This run uses the ASAP7 PDK with modified .lib files. The gates' delay, capacitance and power values were changed, so the results differ from those of the original ASAP7. The other PDK files (.lef, .gds, wire RC) are unchanged.

File: src/rtl/pl_blink_pkg.sv
// Shared constants for the blink rate controller:
// default tick periods, counter width, debounce state encoding.
package pl_blink_pkg;

  localparam int CNT_W = 25;

  localparam int PERIOD0_DEF = 6000001;
  localparam int PERIOD1_DEF = 12500000;
  localparam int PERIOD2_DEF = 3125000;
  localparam int PERIOD3_DEF = 25000000;

  localparam logic [1:0] ST_UP     = 2'd0;
  localparam logic [1:0] ST_CHK_DN = 2'd1;
  localparam logic [1:0] ST_DOWN   = 2'd2;
  localparam logic [1:0] ST_CHK_UP = 2'd3;

  function automatic logic st_pressed(
    input logic [1:0] st
  );
    return (st == ST_DOWN) || (st == ST_CHK_UP);
  endfunction

endpackage

File: src/rtl/btn_debounce.sv
// Push-button synchronizer and four-state debouncer.
// Emits the debounced level and a one-cycle press strobe.
module btn_debounce
  import pl_blink_pkg::*;
#(
  parameter int DEBOUNCE_CYCLES = 250000
) (
  input  logic CLK25,
  input  logic RSTN,
  input  logic btn_n,
  output logic btn_level,
  output logic press,
  output logic press_nxt
);

  localparam int DW =
    (DEBOUNCE_CYCLES > 1) ? $clog2(DEBOUNCE_CYCLES) : 1;
  localparam logic [DW-1:0] TERM =
    DW'(DEBOUNCE_CYCLES - 1);

  logic          sync1;
  logic          sync2;
  logic          dn;
  logic [1:0]    state;
  logic [1:0]    state_nxt;
  logic [DW-1:0] cnt;
  logic [DW-1:0] cnt_nxt;
  logic          done;

  assign dn   = ~sync2;
  assign done = (cnt == TERM);

  always_comb begin
    state_nxt = state;
    cnt_nxt   = cnt;
    press_nxt = 1'b0;
    unique case (state)
      ST_UP: begin
        if (dn) begin
          state_nxt = ST_CHK_DN;
          cnt_nxt   = '0;
        end
      end
      ST_CHK_DN: begin
        if (!dn) begin
          state_nxt = ST_UP;
        end else if (done) begin
          state_nxt = ST_DOWN;
          press_nxt = 1'b1;
        end else begin
          cnt_nxt = cnt + 1'b1;
        end
      end
      ST_DOWN: begin
        if (!dn) begin
          state_nxt = ST_CHK_UP;
          cnt_nxt   = '0;
        end
      end
      ST_CHK_UP: begin
        if (dn) begin
          state_nxt = ST_DOWN;
        end else if (done) begin
          state_nxt = ST_UP;
        end else begin
          cnt_nxt = cnt + 1'b1;
        end
      end
    endcase
  end

  // Sync flops reset to 1 so reset reads as released
  always_ff @(posedge CLK25 or negedge RSTN) begin
    if (!RSTN) begin
      sync1     <= 1'b1;
      sync2     <= 1'b1;
      state     <= ST_UP;
      cnt       <= '0;
      btn_level <= 1'b0;
      press     <= 1'b0;
    end else begin
      sync1     <= btn_n;
      sync2     <= sync1;
      state     <= state_nxt;
      cnt       <= cnt_nxt;
      btn_level <= st_pressed(state_nxt);
      press     <= press_nxt;
    end
  end

endmodule

File: src/rtl/blink_rate_ctrl.sv
// Button-selectable tick generator: four periods,
// cycled by debounced presses, gated by en.
module blink_rate_ctrl
  import pl_blink_pkg::*;
#(
  parameter int DEBOUNCE_CYCLES = 250000,
  parameter int PERIOD0 = PERIOD0_DEF,
  parameter int PERIOD1 = PERIOD1_DEF,
  parameter int PERIOD2 = PERIOD2_DEF,
  parameter int PERIOD3 = PERIOD3_DEF
) (
  input  logic       CLK25,
  input  logic       RSTN,
  input  logic       btn_n,
  input  logic       en,
  output logic       tick,
  output logic [1:0] rate_sel,
  output logic       btn_level,
  output logic       press
);

  logic             press_nxt;
  logic [CNT_W-1:0] cnt;
  logic [CNT_W-1:0] term;

  btn_debounce #(
    .DEBOUNCE_CYCLES(DEBOUNCE_CYCLES)
  ) u_deb (
    .CLK25    (CLK25),
    .RSTN     (RSTN),
    .btn_n    (btn_n),
    .btn_level(btn_level),
    .press    (press),
    .press_nxt(press_nxt)
  );

  always_comb begin
    term = '0;
    unique case (rate_sel)
      2'd0: term = CNT_W'(PERIOD0 - 1);
      2'd1: term = CNT_W'(PERIOD1 - 1);
      2'd2: term = CNT_W'(PERIOD2 - 1);
      2'd3: term = CNT_W'(PERIOD3 - 1);
    endcase
  end

  // A press lands together with its rate change, so it
  // suppresses any tick due in the same cycle.
  always_ff @(posedge CLK25 or negedge RSTN) begin
    if (!RSTN) begin
      cnt      <= '0;
      tick     <= 1'b0;
      rate_sel <= 2'd0;
    end else if (press_nxt) begin
      cnt      <= '0;
      tick     <= 1'b0;
      rate_sel <= rate_sel + 2'd1;
    end else if (!en) begin
      cnt      <= '0;
      tick     <= 1'b0;
    end else if (cnt == term) begin
      cnt      <= '0;
      tick     <= 1'b1;
    end else begin
      cnt      <= cnt + 1'b1;
      tick     <= 1'b0;
    end
  end

endmodule

File: config.mk
export PLATFORM = asap7
export DESIGN_NAME = blink_rate_ctrl
export DESIGN_NICKNAME = d
export VERILOG_FILES = /design/src/rtl/pl_blink_pkg.sv /design/src/rtl/btn_debounce.sv /design/src/rtl/blink_rate_ctrl.sv
export SDC_FILE = /design/constraint.sdc
export NUM_CORES = 1
export LEC_CHECK = 0
export ABC_CLOCK_PERIOD_IN_PS = 920
export BUFFER_PORTS_ARGS = -buffer_cell BUFx2_ASAP7_75t_R
export CORE_MARGIN = 1.2
export CORE_UTILIZATION = 34
export CORNER = WC
export DETAILED_ROUTE_END_ITERATION = 7
export PLACE_DENSITY_LB_ADDON = 0.25
export SYNTH_ARGS = -nofsm -noshare
export SYNTH_HDL_FRONTEND = slang
export SYNTH_HIERARCHICAL = 1
export SYNTH_MINIMUM_KEEP_SIZE = 0
export SYNTH_SLANG_ARGS = --single-unit
export WC_NLDM_LIB_FILES = /design/modified/asap7sc7p5t_AO_RVT_SS_nldm_211120.lib /design/modified/asap7sc7p5t_INVBUF_RVT_SS_nldm_220122.lib /design/modified/asap7sc7p5t_OA_RVT_SS_nldm_211120.lib /design/modified/asap7sc7p5t_SIMPLE_RVT_SS_nldm_211120.lib /design/modified/asap7sc7p5t_SEQ_RVT_SS_nldm_220123.lib
File: constraint.sdc
# times in ps, capacitances in fF
create_clock -name CLK25 -period 920 [get_ports CLK25]
set_input_delay 184 -clock CLK25 [delete_from_list [all_inputs] [get_ports CLK25]]
set_output_delay 184 -clock CLK25 [all_outputs]
set_load 5 [all_outputs]
File: asap7_excerpts/config.mk
# Excerpt of asap7/config.mk
# A value set with ?= is a default, which the design's own settings replace.
export DONT_USE_CELLS          = *x1p*_ASAP7* *xp*_ASAP7*
export DONT_USE_CELLS          += SDF* ICG*
export IO_PLACER_H             ?= M4
export IO_PLACER_V             ?= M5
export MIN_ROUTING_LAYER       ?= M2
export MIN_CLK_ROUTING_LAYER   ?= M4
export MAX_ROUTING_LAYER       ?= M7
File: asap7_excerpts/tech.lef
# Excerpt of asap7/lef/asap7_tech_1x_201209.lef
LAYER M1
  TYPE ROUTING ;
  DIRECTION VERTICAL ;
  PITCH 0.036 ;
  WIDTH 0.018 ;
END M1
LAYER M2
  TYPE ROUTING ;
  DIRECTION HORIZONTAL ;
  WIDTH 0.018 ;
  PITCH 0.045 0.036 ;
END M2
LAYER M3
  TYPE ROUTING ;
  DIRECTION VERTICAL ;
  PITCH 0.036 ;
  WIDTH 0.018 ;
END M3
LAYER M4
  TYPE ROUTING ;
  DIRECTION HORIZONTAL ;
  PITCH 0.048 ;
  WIDTH 0.024 ;
END M4
LAYER M5
  TYPE ROUTING ;
  DIRECTION VERTICAL ;
  PITCH 0.048 ;
  WIDTH 0.024 ;
END M5
LAYER M6
  TYPE ROUTING ;
  DIRECTION HORIZONTAL ;
  PITCH 0.064 ;
  WIDTH 0.032 ;
END M6
LAYER M7
  TYPE ROUTING ;
  DIRECTION VERTICAL ;
  PITCH 0.064 ;
  WIDTH 0.032 ;
  TYPE ROUTING ;
  DIRECTION VERTICAL ;
END M7
# Excerpt of asap7/lef/asap7sc7p5t_28_R_1x_220121a.lef
SITE asap7sc7p5t
  CLASS CORE ;
  SIZE 0.054 BY 0.270 ;
END asap7sc7p5t
File: asap7_excerpts/setRC.tcl
# Excerpt of asap7/setRC.tcl
# kohm/um and fF/um, for estimates until the routed wires are extracted.
set_layer_rc -layer M2 -resistance 4.62311E-02 -capacitance 1.84542E-01
set_layer_rc -layer M3 -resistance 3.63251E-02 -capacitance 1.53955E-01
set_layer_rc -layer M4 -resistance 2.03083E-02 -capacitance 1.89434E-01
set_layer_rc -layer M5 -resistance 1.93005E-02 -capacitance 1.71593E-01
set_layer_rc -layer M6 -resistance 1.18619E-02 -capacitance 1.76146E-01
set_layer_rc -layer M7 -resistance 1.25311E-02 -capacitance 1.47030E-01
set_wire_rc -signal -resistance 3.23151E-02 -capacitance 1.73323E-01
set_wire_rc -clock -resistance 5.13971E-02 -capacitance 1.44549E-01
File: asap7_excerpts/modified/cells.lib
/* Modified .lib (not the original ASAP7 values) */
/* An excerpt, not the whole library; the values are the modified ones that the flow read. Cells:
   for some kinds of gate, the type with the most instances after synthesis of run 1. It also covers
   part of the worst setup path after synthesis of run 1. Delay tables are given for some arcs of
   that path, cut to the rows and columns near its slews and loads. Where several tables fit an
   arc's edges, the slowest sets its delay; tables that set no delay on this path are left out.
   Further tables are examples, with their first few index points only. All files have the units and
   conditions of the first. Other cells, attributes and tables are omitted. */
/* /design/modified/asap7sc7p5t_AO_RVT_SS_nldm_211120.lib (modified) */
library (asap7sc7p5t_AO_RVT_SS_nldm_211120) {
  delay_model : table_lookup;
  capacitive_load_unit (1,ff);
  leakage_power_unit : "1pW";
  time_unit : "1ps";
  voltage_unit : "1V";
  nom_voltage : 0.63;
  lu_table_template (delay_template_7x7_x1) {
    variable_1 : input_net_transition;
    variable_2 : total_output_net_capacitance;
  }
  cell (AO21x1_ASAP7_75t_R) {
    area : 0.08748;
    leakage_power () {
      value : 1276.46;
    }
    pin (Y) {
      direction : output;
      function : "(A1 * A2) + (B)";
      timing () {
        related_pin : "A1";
        timing_sense : positive_unate;
        timing_type : combinational;
        cell_rise (delay_template_7x7_x1) {
          index_1 ("5, 10, 20");
          index_2 ("0.72, 1.44");
          values ( \
            "22.0774, 26.7753", \
            "23.2071, 27.9078", \
            "25.3922, 30.0623" \
          );
        }
      }
    }
    pin (A1) {
      direction : input;
      capacitance : 0.421895;
    }
    pin (A2) {
      direction : input;
      capacitance : 0.433167;
    }
    pin (B) {
      direction : input;
      capacitance : 0.433896;
    }
  }
}
/* /design/modified/asap7sc7p5t_INVBUF_RVT_SS_nldm_220122.lib (modified) */
library (asap7sc7p5t_INVBUF_RVT_SS_nldm_211120) {
  lu_table_template (delay_template_7x7_x1) {
    variable_1 : input_net_transition;
    variable_2 : total_output_net_capacitance;
  }
  cell (BUFx2_ASAP7_75t_R) {
    area : 0.0729;
    leakage_power () {
      value : 942.95;
    }
    pin (Y) {
      direction : output;
      function : "A";
    }
    pin (A) {
      direction : input;
      capacitance : 0.49637;
    }
  }
  cell (BUFx6f_ASAP7_75t_R) {
    area : 0.1458;
    pin (Y) {
      direction : output;
      function : "A";
      timing () {
        related_pin : "A";
        timing_sense : positive_unate;
        timing_type : combinational;
        cell_fall (delay_template_7x7_x1) {
          index_1 ("20, 40");
          index_2 ("2.88, 5.76, 11.52, 23.04");
          values ( \
            "19.8777, 22.2128, 26.1083, 33.005", \
            "24.6253, 26.9764, 30.8514, 37.7235" \
          );
        }
      }
    }
    pin (A) {
      direction : input;
      capacitance : 1.09686;
    }
  }
  cell (INVx1_ASAP7_75t_R) {
    area : 0.04374;
    leakage_power () {
      value : 509.154;
    }
    pin (Y) {
      direction : output;
      function : "!A";
      timing () {
        related_pin : "A";
        timing_sense : negative_unate;
        timing_type : combinational;
        cell_rise (delay_template_7x7_x1) {
          index_1 ("5, 10, 20");
          index_2 ("0.72, 1.44");
          values ( \
            "5.2661, 7.75035", \
            "6.20392, 8.7053", \
            "8.0613, 10.6153" \
          );
        }
      }
    }
    pin (A) {
      direction : input;
      capacitance : 0.601917;
    }
  }
}
/* /design/modified/asap7sc7p5t_OA_RVT_SS_nldm_211120.lib (modified) */
library (asap7sc7p5t_OA_RVT_SS_nldm_211120) {
  lu_table_template (delay_template_7x7_x1) {
    variable_1 : input_net_transition;
    variable_2 : total_output_net_capacitance;
  }
  power_lut_template (power_template_7x7_x1) {
    variable_1 : input_transition_time;
    variable_2 : total_output_net_capacitance;
  }
  cell (OAI21x1_ASAP7_75t_R) {
    area : 0.11664;
    leakage_power () {
      value : 744.592;
    }
    pin (Y) {
      direction : output;
      function : "(!A1 * !A2) + (!B)";
      timing () {
        related_pin : "A1";
        timing_sense : negative_unate;
        timing_type : combinational;
        cell_rise (delay_template_7x7_x1) {
          index_1 ("5, 10, 20");
          index_2 ("0.72, 1.44, 2.88");
          values ( \
            "12.9964, 17.0179, 24.9375", \
            "14.2097, 18.2121, 26.1886", \
            "16.8116, 20.8241, 28.8152" \
          );
        }
      }
      internal_power () {
        related_pin : "B";
        when : "(!A1 * A2)";
        rise_power (power_template_7x7_x1) {
          index_1 ("5, 10");
          index_2 ("0.72, 1.44");
          values ( \
            "0.273329, 0.276749", \
            "0.26847, 0.271883" \
          );
        }
      }
    }
    pin (A1) {
      direction : input;
      capacitance : 0.925416;
    }
    pin (A2) {
      direction : input;
      capacitance : 0.78693;
    }
    pin (B) {
      direction : input;
      capacitance : 1.0508;
    }
  }
}
/* /design/modified/asap7sc7p5t_SIMPLE_RVT_SS_nldm_211120.lib (modified) */
library (asap7sc7p5t_SIMPLE_RVT_SS_nldm_211120) {
  lu_table_template (delay_template_7x7_x1) {
    variable_1 : input_net_transition;
    variable_2 : total_output_net_capacitance;
  }
  power_lut_template (power_template_7x7_x1) {
    variable_1 : input_transition_time;
    variable_2 : total_output_net_capacitance;
  }
  cell (AND3x1_ASAP7_75t_R) {
    area : 0.08748;
    leakage_power () {
      value : 1085.62;
    }
    pin (Y) {
      direction : output;
      function : "(A * B * C)";
      internal_power () {
        related_pin : "C";
        rise_power (power_template_7x7_x1) {
          index_1 ("5, 10");
          index_2 ("0.72, 1.44, 2.88");
          values ( \
            "0.0589628, 0.0611539, 0.0634069", \
            "0.0575557, 0.0596981, 0.0619487" \
          );
        }
      }
    }
    pin (A) {
      direction : input;
      capacitance : 0.499288;
    }
    pin (B) {
      direction : input;
      capacitance : 0.465131;
    }
    pin (C) {
      direction : input;
      capacitance : 0.464412;
    }
  }
  cell (AND3x2_ASAP7_75t_R) {
    area : 0.10206;
    pin (Y) {
      direction : output;
      function : "(A * B * C)";
      timing () {
        related_pin : "C";
        timing_sense : positive_unate;
        timing_type : combinational;
        cell_rise (delay_template_7x7_x1) {
          index_1 ("5, 10, 20");
          index_2 ("1.44, 2.88");
          values ( \
            "22.8032, 26.4489", \
            "23.4832, 27.1274", \
            "24.6226, 28.2778" \
          );
        }
      }
    }
    pin (A) {
      direction : input;
      capacitance : 0.498742;
    }
    pin (B) {
      direction : input;
      capacitance : 0.463629;
    }
    pin (C) {
      direction : input;
      capacitance : 0.493422;
    }
  }
  cell (NAND2x1_ASAP7_75t_R) {
    area : 0.08748;
    leakage_power () {
      value : 622.139;
    }
    pin (Y) {
      direction : output;
      function : "(!A) + (!B)";
      timing () {
        related_pin : "A";
        timing_sense : negative_unate;
        timing_type : combinational;
        cell_rise (delay_template_7x7_x1) {
          index_1 ("5, 10, 20");
          index_2 ("0.72, 1.44");
          values ( \
            "9.66157, 12.7251", \
            "10.7228, 13.8127", \
            "13.0062, 16.0773" \
          );
        }
      }
    }
    pin (A) {
      direction : input;
      capacitance : 1.03589;
    }
    pin (B) {
      direction : input;
      capacitance : 1.03538;
    }
  }
  cell (NOR2x1_ASAP7_75t_R) {
    area : 0.08748;
    leakage_power () {
      value : 500.436;
    }
    pin (Y) {
      direction : output;
      function : "(!A * !B)";
      timing () {
        related_pin : "A";
        timing_sense : negative_unate;
        timing_type : combinational;
        cell_rise (delay_template_7x7_x1) {
          index_1 ("5, 10");
          index_2 ("0.72, 1.44");
          values ( \
            "10.4585, 13.9461", \
            "11.6826, 15.196" \
          );
        }
      }
    }
    pin (A) {
      direction : input;
      capacitance : 0.78037;
    }
    pin (B) {
      direction : input;
      capacitance : 0.793193;
    }
  }
  cell (OR3x1_ASAP7_75t_R) {
    area : 0.08748;
    leakage_power () {
      value : 528.766;
    }
    pin (Y) {
      direction : output;
      function : "(A) + (B) + (C)";
      timing () {
        related_pin : "B";
        timing_sense : positive_unate;
        timing_type : combinational;
        cell_fall (delay_template_7x7_x1) {
          index_1 ("10, 20, 40");
          index_2 ("0.72, 1.44");
          values ( \
            "28.7216, 32.3611", \
            "30.1088, 33.752", \
            "32.9814, 36.6342" \
          );
        }
      }
    }
    pin (A) {
      direction : input;
      capacitance : 0.510736;
    }
    pin (B) {
      direction : input;
      capacitance : 0.47514;
    }
    pin (C) {
      direction : input;
      capacitance : 0.475624;
    }
  }
  cell (TIEHIx1_ASAP7_75t_R) {
    area : 0.04374;
    leakage_power () {
      value : 0.620686;
    }
    pin (H) {
      direction : output;
      function : "1";
    }
  }
  cell (XNOR2x2_ASAP7_75t_R) {
    area : 0.16038;
    leakage_power () {
      value : 2459.97;
    }
    pin (Y) {
      direction : output;
      function : "(A * B) + (!A * !B)";
    }
    pin (A) {
      direction : input;
      capacitance : 0.893169;
    }
    pin (B) {
      direction : input;
      capacitance : 0.850203;
    }
  }
  cell (XOR2x2_ASAP7_75t_R) {
    area : 0.16038;
    pin (Y) {
      direction : output;
      function : "(A * !B) + (!A * B)";
      timing () {
        related_pin : "B";
        timing_sense : negative_unate;
        timing_type : combinational;
        when : "A";
        cell_rise (delay_template_7x7_x1) {
          index_1 ("10, 20");
          index_2 ("1.44, 2.88, 5.76");
          values ( \
            "36.8237, 41.2475, 48.876", \
            "39.4359, 43.8634, 51.4851" \
          );
        }
      }
    }
    pin (A) {
      direction : input;
      capacitance : 0.838782;
    }
    pin (B) {
      direction : input;
      capacitance : 0.892144;
    }
  }
}
/* /design/modified/asap7sc7p5t_SEQ_RVT_SS_nldm_220123.lib (modified) */
library (asap7sc7p5t_SEQ_RVT_SS_nldm_220123) {
  lu_table_template (delay_template_7x7) {
    variable_1 : input_net_transition;
    variable_2 : total_output_net_capacitance;
  }
  power_lut_template (passive_power_template_7x1) {
    variable_1 : input_transition_time;
  }
  cell (DFFASRHQNx1_ASAP7_75t_R) {
    area : 0.37908;
    leakage_power () {
      value : 1922.11;
    }
    pin (QN) {
      direction : output;
      function : "IQN";
      timing () {
        related_pin : "CLK";
        timing_sense : non_unate;
        timing_type : rising_edge;
        cell_fall (delay_template_7x7) {
          index_1 ("5, 10");
          index_2 ("2.88, 5.76, 11.52");
          values ( \
            "78.9594, 94.5774, 119.404", \
            "80.37, 95.9774, 120.831" \
          );
        }
      }
    }
    pin (CLK) {
      direction : input;
      capacitance : 0.390584;
      internal_power () {
        when : "(!D * !RESETN * !SETN * !QN)";
        rise_power (passive_power_template_7x1) {
          index_1 ("5, 10");
          values ( \
            "0.131606, 0.130632" \
          );
        }
      }
    }
    pin (D) {
      direction : input;
      capacitance : 0.47503;
    }
    pin (RESETN) {
      direction : input;
      capacitance : 0.633622;
    }
    pin (SETN) {
      direction : input;
      capacitance : 0.923769;
    }
    ff (IQN,IQNN) {
      clear : "!SETN";
      clocked_on : "CLK";
      next_state : "!D";
      preset : "!RESETN";
    }
  }
}
Results with the modified .lib:
# Cells and area after synthesis of run 1, for the excerpt's cell types
# lib_cell n total_area_um2
set synth_cells_by_type {}
lappend synth_cells_by_type {DFFASRHQNx1 51 19.333}
lappend synth_cells_by_type {INVx1 34 1.487}
lappend synth_cells_by_type {AND3x1 30 2.624}
lappend synth_cells_by_type {OR3x1 20 1.750}
lappend synth_cells_by_type {OAI21x1 18 2.100}
lappend synth_cells_by_type {BUFx2 14 1.021}
lappend synth_cells_by_type {AO21x1 12 1.050}
lappend synth_cells_by_type {NOR2x1 12 1.050}
lappend synth_cells_by_type {XNOR2x2 10 1.604}
lappend synth_cells_by_type {XOR2x2 8 1.283}
lappend synth_cells_by_type {NAND2x1 5 0.437}
lappend synth_cells_by_type {AND3x2 3 0.306}
lappend synth_cells_by_type {BUFx6f 2 0.292}
lappend synth_cells_by_type {TIEHIx1 2 0.087}
lappend synth_cells_by_type {{types not in the excerpt (21)} 93 10.162}
lappend synth_cells_by_type {total 314 44.586}

# Worst setup path after synthesis of run 1, arc by arc
# Ideal clock, no wire load.
dict set report synth_path_start {
  path_type {register to register}
  launch_clock_arrival_ps 0.0
}
# lib_cell arc edge_in_out input_transition_ps load_cap_fF arc_delay_ps t_out_ps
set synth_path_arcs {}
lappend synth_path_arcs {DFFASRHQNx1 CLK->QN rise->fall 0.0 4.49 86.3 86.3}
lappend synth_path_arcs {OR5x2 E->Y fall->fall 57.1 3.37 69.6 155.8}
lappend synth_path_arcs {OR5x2 D->Y fall->fall 29.0 3.00 65.2 221.0}
lappend synth_path_arcs {BUFx6f A->Y fall->fall 27.7 7.16 25.0 246.0}
lappend synth_path_arcs {OR3x1 B->Y fall->fall 13.5 1.28 32.0 278.1}
lappend synth_path_arcs {XOR2x2 B->Y fall->rise 16.7 0.49 35.7 313.7}
lappend synth_path_arcs {AND3x2 C->Y rise->rise 10.3 0.48 21.1 334.8}
dict set report synth_capture {
  t_arrival_ps 334.8
  required_ps 895.1
  slack_ps 560.3
}

Results with the modified .lib:
==> metrics, run 1 <==
outcome=finished clean; Via Count=2935; fillers=a little over 600; Ys Warns=33; share of cells above drive strength 1=22.50%; Ports=9; core area=126.1 µm²; Placer Congestion=0.5160; Rows=41; RSZ-0062 raised after global routing=no; WHS Endpoint=u_deb/sync2$_DFF_PN1_; Synth Instances=314; TritonRoute pass-1 iters=4; fmax=2354 MHz; Reg clk slew, reported paths=about 30 ps; first-pass GRT wire length=1.345 mm; antenna cells=0; vias in the first global route=2678; largest net degree at the start of global routing=52; fin nets=~360; Crit. End Element=primary output; M3 WL=404 µm; worst hold path depth=1; Post-CTS Hold Buffers=0; P_leak=288.7 nW; Finished Layout Cells=between 400 and 500; H-tree Lvls=2; post-cts resize count=0; peak supply drop=0.0004634 V; worst reg2reg path startpoint=cnt[0]$_DFF_PN0_; Final Setup Violations=0; Initial Util=35.35%; Die Height=between 10 and 15 µm; dpl hpwl=576.4 µm; Reg-to-Reg End=cnt[19]$_DFF_PN0_; CTS sink count=51; crit path time final=424.9 ps; Via density=6.640; PD cells=between 1000 and 1500 nW/µm²; WL final=approximately 810 µm; CP startpoint kind=register; CTS Buffer Depth=2; number of DRC markers in iteration 0=60; Placed Cells=434; R2R Setup Slk=approximately 540 ps; Critical Path Fanout Max=13; synthesized flop and latch total=51; max_cap viols=0; relative slew slack=51.40%; mean cell area of the mapped netlist=0.1420 µm²; total track usage=around 5.4%; clk root buf=BUFx4; wire per inst=between 1.5 and 2 µm; mapped cell area=approximately 45 µm²; grt total ovfl=0; crit path DAT=roughly 240 ps; area grow syn2layout=10.10%; sequential element share of the synthesized area=between 40% and 50%; die area=about 190 µm²; Hold Violations, Final=0; Buffers on Ports=8; Tightest Hold Check Type=register to register; die width=approximately 14 µm; Worst Hold Launch=u_deb/sync1$_DFF_PN1_; Clock Latency Late Sink=59 ps; TNS Setup=0 ps; CTS tree=built; crit share post-route=46.18%; Async S/R FF share, synth=100.0%; M2 WL=347 µm; clock skew=approximately 5.0 ps; Worst Reg-to-Reg Cells=5; Inserted Clock Buffers=5; Worst EP required=736 ps; Slew Viols, Final=0; Worst-Margin Slew=between 150 and 200 ps; Setup Crit Path Kind=register to primary output; DRT antenna net count=0; Synth Flop Type=DFFASRHQNx1; Synth cell types=35; Remaining DRCs=0; M4 wire length=41 µm; Setup Buffers After CTS=0
-- cell usage in the layout (no fill, tap or decap), types with 2 or more instances in the layout --
cell type / n
XOR2x2: 8
XNOR2x2: 10
BUFx2: 8
OA21x2: 13
AND4x1: 2
OR4x2: 4
OAI21x1: 18
OA211x2: 3
AND5x1: 5
OR2x2: 4
AO221x1: 2
INVx1: 34
OR3x1: 20
TIEHIx1: 51
DFFASRHQNx1: 51
NAND2x1: 5
NOR2x1: 12
OR4x1: 12
AND3x1: 30
AND2x2: 16
OR5x2: 2
AND3x2: 3
XNOR2x1: 2
NOR3x1: 2
AOI21x1: 3
BUFx4: 5
AO21x1: 12
AO22x1: 2
OR5x1: 11
NAND3x1: 2
-- worst max-delay path, stage by stage, from the launching register on --
cell,delay [ps]
DFFASRHQNx1,119
INVx1,30
BUFx2,34
-- per-stage QoR --
step | setup WS, ps | instance area [µm²] | power, mW | utilization (%) | hold slack (ps)
6_report | 495.1 | 49.09 | 0.05980 | 38.92 | 46.34
5_1_grt | 480.9 | 49.09 | 0.06360 | 38.92 | 48.68
4_1_cts | 490.7 | 49.09 | 0.06113 | 38.92 | 46.86
3_5_place_dp | 541.6 | 48.13 | 0.03479 | 38.16 | 47.89
3_3_place_gp | 546.5 | 48.13 | 0.03476 | 38.16 | 47.06
2_1_floorplan | 560.3 | 46.73 | 0.03353 | - | 46.21
-- area by class of cell --
| cell class | count | area, µm² | area share (%) |
|---|---|---|---|
| inverter | 35 | 1.545 | 3.148 |
| timing repair buffer | 9 | 0.6707 | 1.366 |
| tie | 51 | 2.231 | 4.544 |
| sequential | 51 | 19.33 | 39.38 |
| multi-input combinational | 206 | 21.96 | 44.73 |
| clock buffer | 6 | 0.7727 | 1.574 |
| tap | 82 | 2.391 | 4.871 |
| clock inverter | 2 | 0.1895 | 0.3861 |
-- layer usage --
layer	global-route usage, %	vias to the layer above	share of wire [%]
M7	0	-	0
M6	0	0	0
M5	1.728	0	2.0
M4	1.430	12	5.1
M3	10.65	100	50
M2	12.57	1687	43
M1	-	1136	-
-- state kept, by name, summed over array words and instances (netlist names) --
signal and flops:
cnt 25, rate_sel 2, tick 1, u_deb/cnt 18, u_deb/press 1, u_deb/state 2
u_deb/sync1 1, u_deb/sync2 1
-- cell usage after synthesis (3+ instances only) --
library cell / n / area [µm²]
OR5x1: 11 / 1.283
OR2x2: 4 / 0.3499
AND3x1: 30 / 2.624
XNOR2x2: 10 / 1.604
OA21x2: 13 / 1.327
NOR2x1: 12 / 1.050
BUFx3: 4 / 0.3499
OAI21x1: 18 / 2.100
NAND2x1: 5 / 0.4374
INVx1: 34 / 1.487
OR4x2: 4 / 0.4666
OR3x1: 20 / 1.750
OR4x1: 12 / 1.225
DFFASRHQNx1: 51 / 19.33
AND5x1: 5 / 0.5832
AO21x1: 12 / 1.050
BUFx2: 14 / 1.021
AOI21x1: 3 / 0.3499
AND2x2: 16 / 1.400
OA211x2: 3 / 0.3499
AND3x2: 3 / 0.3062
XOR2x2: 8 / 1.283
-- worst max path at each step --
stage,end,slack [ps],start,cells after the start
2_1_floorplan,cnt[18]$_DFF_PN0_,560,cnt[0]$_DFF_PN0_,6
3_3_place_gp,cnt[19]$_DFF_PN0_,546,cnt[0]$_DFF_PN0_,5
3_5_place_dp,cnt[19]$_DFF_PN0_,542,cnt[0]$_DFF_PN0_,5
4_1_cts,rate_sel[0],491,rate_sel[0]$_DFFE_PN0P_,2
5_1_grt,rate_sel[0],481,rate_sel[0]$_DFFE_PN0P_,2
6_report,rate_sel[0],495,rate_sel[0]$_DFFE_PN0P_,2
-- kinds of logic (layout without fill, tap and decap cells) --
kind of cell | count (synthesis) | in the layout | share of synthesized area [%]
XOR/XNOR | 20 | 20 | 7.260
flip-flops | 51 | 51 | 43.36
other | 2 | 51 | 0.1962
AND/OR/NAND/NOR | 130 | 130 | 28.22
AO/OA/AOI/OAI | 56 | 56 | 13.77
buffers and inverters | 55 | 52 | 7.194
-- report_power, final --
group          leakage, nW  total (mW)  switching (mW)  internal, mW
combinational          234     0.00987         0.00587       0.00376
clock                 9.25      0.0255          0.0167       0.00877
sequential            45.9      0.0245         0.00372        0.0207
(Power assumes the default switching activity.)
==> inputs of run 2 (changes only) <==
--- a/config.mk
+++ b/config.mk
@@ -5,7 +5,8 @@
 export SDC_FILE = /design/constraint.sdc
 export NUM_CORES = 1
 export LEC_CHECK = 0
-export ABC_CLOCK_PERIOD_IN_PS = 920
+export ABC_AREA = 1
+export ABC_CLOCK_PERIOD_IN_PS = 394
 export BUFFER_PORTS_ARGS = -buffer_cell BUFx2_ASAP7_75t_R
 export CORE_MARGIN = 1.2
 export CORE_UTILIZATION = 34
==> constraint.sdc (replaced) <==
# times in ps, capacitances in fF
create_clock -name CLK25 -period 394 [get_ports CLK25]
set_input_delay 78.8 -clock CLK25 [delete_from_list [all_inputs] [get_ports CLK25]]
set_output_delay 78.8 -clock CLK25 [all_outputs]
set_load 5 [all_outputs]
Results with the modified .lib:
==> metrics, run 2 <==
outcome=finished clean; total track usage=5.979% (+0.59 points); crit path time final=338.1 ps; Async S/R FF share, synth=100.0% (unchanged); PD cells=1953 nW/µm² (+60%); sequential element share of the synthesized area=34.38% (-9.0 points); Inserted Clock Buffers=5 (unchanged); Post-CTS Hold Buffers=0 (unchanged); Synth area leaders=DFFASRHQNx1, AND3x1, NAND2x1; Die Height=15.26 µm (+10%); die area=232.9 µm² (+21%); DRT antenna net count=0 (unchanged); Via Count=3820 (+30%); crit path DAT=372 ps (+131 ps); WL final=1.086 mm (+34%); most frequent cell after synthesis=AND3x1; Setup Buffers After CTS=0 (unchanged); relative slew slack=56.01% (+4.6 points); Worst path slowest cell=DFFASRHQNx1; max_cap viols=0 (unchanged); wire per inst=1.850 µm (+1.1%); vias in the first global route=3424 (+28%); number of DRC markers in iteration 0=126 (+110%); most frequent cells in the layout=AND3x1, NAND2x1, INVx1; largest net degree at the start of global routing=27 (-48%); CTS sink count=51 (unchanged); largest register by flop count=cnt; Hold Violations, Final=0 (unchanged); Tot Pwr=0.1193 mW (+99%); H-tree Lvls=2 (unchanged); mean cell area of the mapped netlist=0.1284 µm² (-9.6%); Remaining DRCs=0 (unchanged); fin nets=497 (+37%); Via density=6.508 (-2.0%); Ys Warns=33 (unchanged); CTS Buffer Depth=2 (unchanged); P_leak=389.4 nW (+35%); biggest regs=cnt (25), u_deb/cnt (18); commonest non-fill, non-tap cell in the layout=AND3x1; Crit. End Element=register; dpl hpwl=809.8 µm (+40%); share of the synthesized area in the top cell type=34.38% (-9.0 points); Yosys top cell by area=DFFASRHQNx1; mapped cell area=56.24 µm² (+26%); area grow syn2layout=8.634%; RSZ-0062 raised after global routing=no; Setup Crit Path Kind=register to register; Synth Instances=438 (+39%); Final Setup Violations=0 (unchanged); Final Hold Slack=19.23 ps (-27.11 ps); Tightest Hold Check Type=input port to register; fin area=61.09 µm² (+24%); Ports=9 (unchanged); Reg clk slew, reported paths=29 ps (about the same); Slew Viols, Final=0 (unchanged); fillers=825 (+33%); Initial Util=34.63% (-0.72 points); Placer Congestion=0.5658 (+9.7%); Worst-Margin Slew=140.8 ps (-14.74 ps); clk root buf=BUFx4; TNS Setup=0 ps (unchanged); TritonRoute pass-1 iters=3 (-1); share of cells above drive strength 1=17.24% (-5.3 points); synthesized flop and latch total=51 (unchanged); Worst EP required=428 ps (-308 ps); fmax=2958 MHz; Buffers on Ports=8 (unchanged); CP startpoint kind=register; worst-path cell chain=NOR2x2, AND2x4, AND5x1, AND4x1, NOR2x1, BUFx3, AND3x1; grt total ovfl=0 (unchanged); CP peak stage delay=82 ps (-37 ps); peak supply drop=0.001032 V (+120%); Critical Path Fanout Max=15 (+2); CTS tree=built; Commonest cells post-synth=AND3x1, NAND2x1, INVx1; antenna cells=0 (unchanged); crit share post-route=85.82%; die width=15.26 µm (+10%); post-cts resize count=0 (unchanged); core area=162.4 µm² (+29%); number of flip-flops in the largest register=25 (unchanged); Synth cell types=30 (-14%); clock skew=4.760 ps (-0.2048 ps); Finished Core Util=37.62% (-1.3 points); Rows=47 (+15%); Synth Flop Type=DFFASRHQNx1; Clock Latency Late Sink=58 ps (about the same); first-pass GRT wire length=1.766 mm (+31%); placed cell area=60.43 µm² (+26%)
==> run 2: layout make-up <==
class | count | area, µm² | share of cell area (%)
Clock buffer | 6 | 0.5832 | 0.9547
Clock inverter | 1 | 0.07290 | 0.1193
Inverter | 59 | 2.654 | 4.344
Multi-Input combinational cell | 310 | 32.22 | 52.74
Sequential cell | 51 | 19.33 | 31.65
Tap cell | 94 | 2.741 | 4.487
Tie cell | 51 | 2.231 | 3.652
Timing Repair Buffer | 15 | 1.254 | 2.053
==> run 2: report_power, final <==
group | internal [mW] | switching [mW] | total, mW
combinational | 0.00675 | 0.0146 | 0.0217
clock | 0.0139 | 0.0351 | 0.0490
sequential | 0.0454 | 0.00317 | 0.0486
total | 0.0660 | 0.0528 | 0.119
==> run 2: final timing paths <==
path	to	startpoint	slack [ps]	depth (start not counted)
worst max-delay path	cnt[24]$_DFF_PN0_	u_deb/cnt[0]$_DFFE_PN0P_	56	7
worst min register to register	u_deb/sync2$_DFF_PN1_	u_deb/sync1$_DFF_PN1_	46	1
worst max register to register	cnt[24]$_DFF_PN0_	u_deb/cnt[0]$_DFFE_PN0P_	56	7
min in group asynchronous	cnt[20]$_DFF_PN0_	RSTN	38	1
worst min-delay path	u_deb/sync1$_DFF_PN1_	btn_n	19	1
max in group asynchronous	cnt[6]$_DFF_PN0_	RSTN	277	2
==> run 2: per-stage QoR <==
step | std cells | setup WS, ps
2_1_floorplan | 487 | 109.7
3_3_place_gp | 580 | 70.08
3_5_place_dp | 580 | 62.62
6_report | 587 | 55.88
4_1_cts | 587 | 56.34
5_1_grt | 587 | 42.13
==> run 2: worst max-delay path, delay by kind of cell (launching register included) <==
family,cells,cell delay (ps)
buf+inv,1,46
flops,1,82
simple gates,6,179
==> run 2: per-layer routing <==
layer / up-vias / wire length [µm] / track usage [%]
M7: - / 0 / 0
M6: 0 / 0 / 0
M5: 0 / 17 / 1.660
M4: 9 / 69 / 1.198
M3: 167 / 513 / 11.05
M2: 2184 / 485 / 15.26
M1: 1460 / - / -
==> run 2: cell families after synthesis <==
family | share of synthesized area [%]
buffers and inverters | 8.167
AO/OA/AOI/OAI | 8.867
AND/OR/NAND/NOR | 39.82
flip-flops | 34.38
other | 0.1556
XOR/XNOR | 8.608
==> inputs of run 3 (changes only) <==
--- a/config.mk
+++ b/config.mk
@@ -7,11 +7,11 @@
 export LEC_CHECK = 0
 export ABC_AREA = 1
 export ABC_CLOCK_PERIOD_IN_PS = 394
-export BUFFER_PORTS_ARGS = -buffer_cell BUFx2_ASAP7_75t_R
 export CORE_MARGIN = 1.2
 export CORE_UTILIZATION = 34
 export CORNER = WC
 export DETAILED_ROUTE_END_ITERATION = 7
+export DONT_BUFFER_PORTS = 1
 export PLACE_DENSITY_LB_ADDON = 0.25
 export SYNTH_ARGS = -nofsm -noshare
 export SYNTH_HDL_FRONTEND = slang
Results with the modified .lib:
==> metrics, run 3 (synthesis gave the netlist of run 2 again) <==
grt total ovfl=0 (unchanged); WL final=1.041 mm (-4.1%); most frequent cells in the layout=AND3x1, NAND2x1, INVx1; CTS Buffer Depth=2 (unchanged); antenna cells=0 (unchanged); Via Count=3737 (-2.2%); biggest regs=cnt (25), u_deb/cnt (18); Rows=47 (unchanged); commonest non-fill, non-tap cell in the layout=AND3x1; share of cells above drive strength 1=16.39% (-0.85 points); crit path DAT=370 ps (-2 ps); Setup Buffers After CTS=0 (unchanged); wire per inst=1.789 µm (-3.3%); total track usage=5.770% (-0.21 points); Buffers on Ports=0 (-8); Placer Congestion=0.5233 (-7.5%); die area=232.9 µm² (unchanged); CTS sink count=51 (unchanged); CP Launch Point=u_deb/cnt[0]$_DFFE_PN0P_; Clock Latency Late Sink=59 ps (about the same); worst reg2reg path startpoint=u_deb/cnt[0]$_DFFE_PN0P_; clk root buf=BUFx4; RSZ-0062 raised after global routing=no; Worst EP required=449 ps (+21 ps); Inserted Clock Buffers=5 (unchanged); DRT antenna net count=0 (unchanged); area grow syn2layout=8.530% (about the same); CTS tree=built; relative slew slack=22.62% (-33 points); clock skew=5.174 ps (+0.4149 ps); max_cap viols=0 (unchanged); Final Setup Violations=0 (unchanged); H-tree Lvls=2 (unchanged); Tightest Hold Check Type=input port to register; Worst Hold Launch=btn_n; Initial Util=34.63% (unchanged); Crit. End Element=register; first-pass GRT wire length=1.715 mm (-2.9%); largest register by flop count=cnt; Remaining DRCs=0 (unchanged); number of DRC markers in iteration 0=118 (-6.3%); Reg clk slew, reported paths=26 ps (-2 ps); Final Hold Slack=17.65 ps (-1.585 ps); Hold Violations, Final=0 (unchanged); die width=15.26 µm (unchanged); Via density=6.421 (-1.3%); number of flip-flops in the largest register=25 (unchanged); Ports=9 (unchanged); Die Height=15.26 µm (unchanged); dpl hpwl=793.7 µm (-2.0%); Slew Viols, Final=0 (unchanged); core area=162.4 µm² (unchanged); fin nets=491 (-1.2%); Critical Path Fanout Max=17 (+2); largest net degree at the start of global routing=52 (+93%); CP startpoint kind=register; outcome=finished clean; crit share post-route=79.96% (-5.9 points); crit path time final=315.0 ps (-23.07 ps); fmax=3174 MHz (+7.3%); P_leak=387.6 nW (-0.46%); PD cells=2192 nW/µm² (+12%); TNS Setup=0 ps (unchanged); Worst-Margin Slew=247.6 ps (+106.9 ps); TritonRoute pass-1 iters=4 (+1); peak supply drop=0.001242 V (+20%); vias in the first global route=3504 (+2.3%); Setup Crit Path Kind=register to register
## run 3: critical path, stage by stage, from the launching register on
cell,delay [ps]
DFFASRHQNx1,86
NOR2x2,25
AND2x4,23
AND5x1,33
AND4x1,39
NOR2x1,42
BUFx3,42
AND3x1,17
## run 3: cell type report
class / instances / area [µm²]
clock buffers: 7 / 1.035
well taps: 94 / 2.741
flip-flops and latches: 51 / 19.33
inverters: 59 / 2.654
multi-input cells: 310 / 32.22
clock inverters: 1 / 0.05832
repair buffers: 9 / 0.7582
tie cells: 51 / 2.231
fillers: 846 / 101.4
## run 3: stage by stage
step	cell area [µm²]	power [mW]	setup WS [ps]	utilization, %	instances
CTS	61.03	0.1359	79.23	37.58	582
floorplan	58.38	0.06688	109.7	-	487
finish	61.03	0.1338	78.95	37.58	582
global route	61.03	0.1414	64.44	37.58	582
detailed placement	59.79	0.06896	81.60	36.82	572
global placement	59.79	0.06861	87.33	36.82	572
## run 3: worst paths after layout
path                                    endpoint  slack (ps)  cells after the start
max                            cnt[15]$_DFF_PN0_          79                      7
min                        u_deb/sync1$_DFF_PN1_          18                      1
max in group asynchronous  u_deb/sync1$_DFF_PN1_         231                      1
max reg2reg                    cnt[15]$_DFF_PN0_          79                      7
min in group asynchronous      cnt[21]$_DFF_PN0_          59                      1
min reg2reg                u_deb/sync2$_DFF_PN1_          46                      1
## run 3: per-layer routing
| layer | GRT usage, % | vias up | wire [µm] |
|---|---|---|---|
| M3 | 11.77 | 129 | 523 |
| M7 | 0 | - | 0 |
| M6 | 0 | 0 | 0 |
| M4 | 1.403 | 9 | 51 |
| M1 | - | 1448 | - |
| M5 | 1.285 | 0 | 13 |
| M2 | 13.46 | 2151 | 453 |
## run 3: power by group
group / internal, mW / leakage, nW / switching (mW)
logic: 0.00659 / 331 / 0.0145
clock network: 0.0257 / 10.3 / 0.0381
registers: 0.0454 / 45.9 / 0.00322
total: 0.0776 / 388 / 0.0558
## run 3: repair_timing
action | CTS | global route
hold buffers | 2 | 0
endpoints found under the hold margin | 52 | 0
resized for setup | 0 | 0
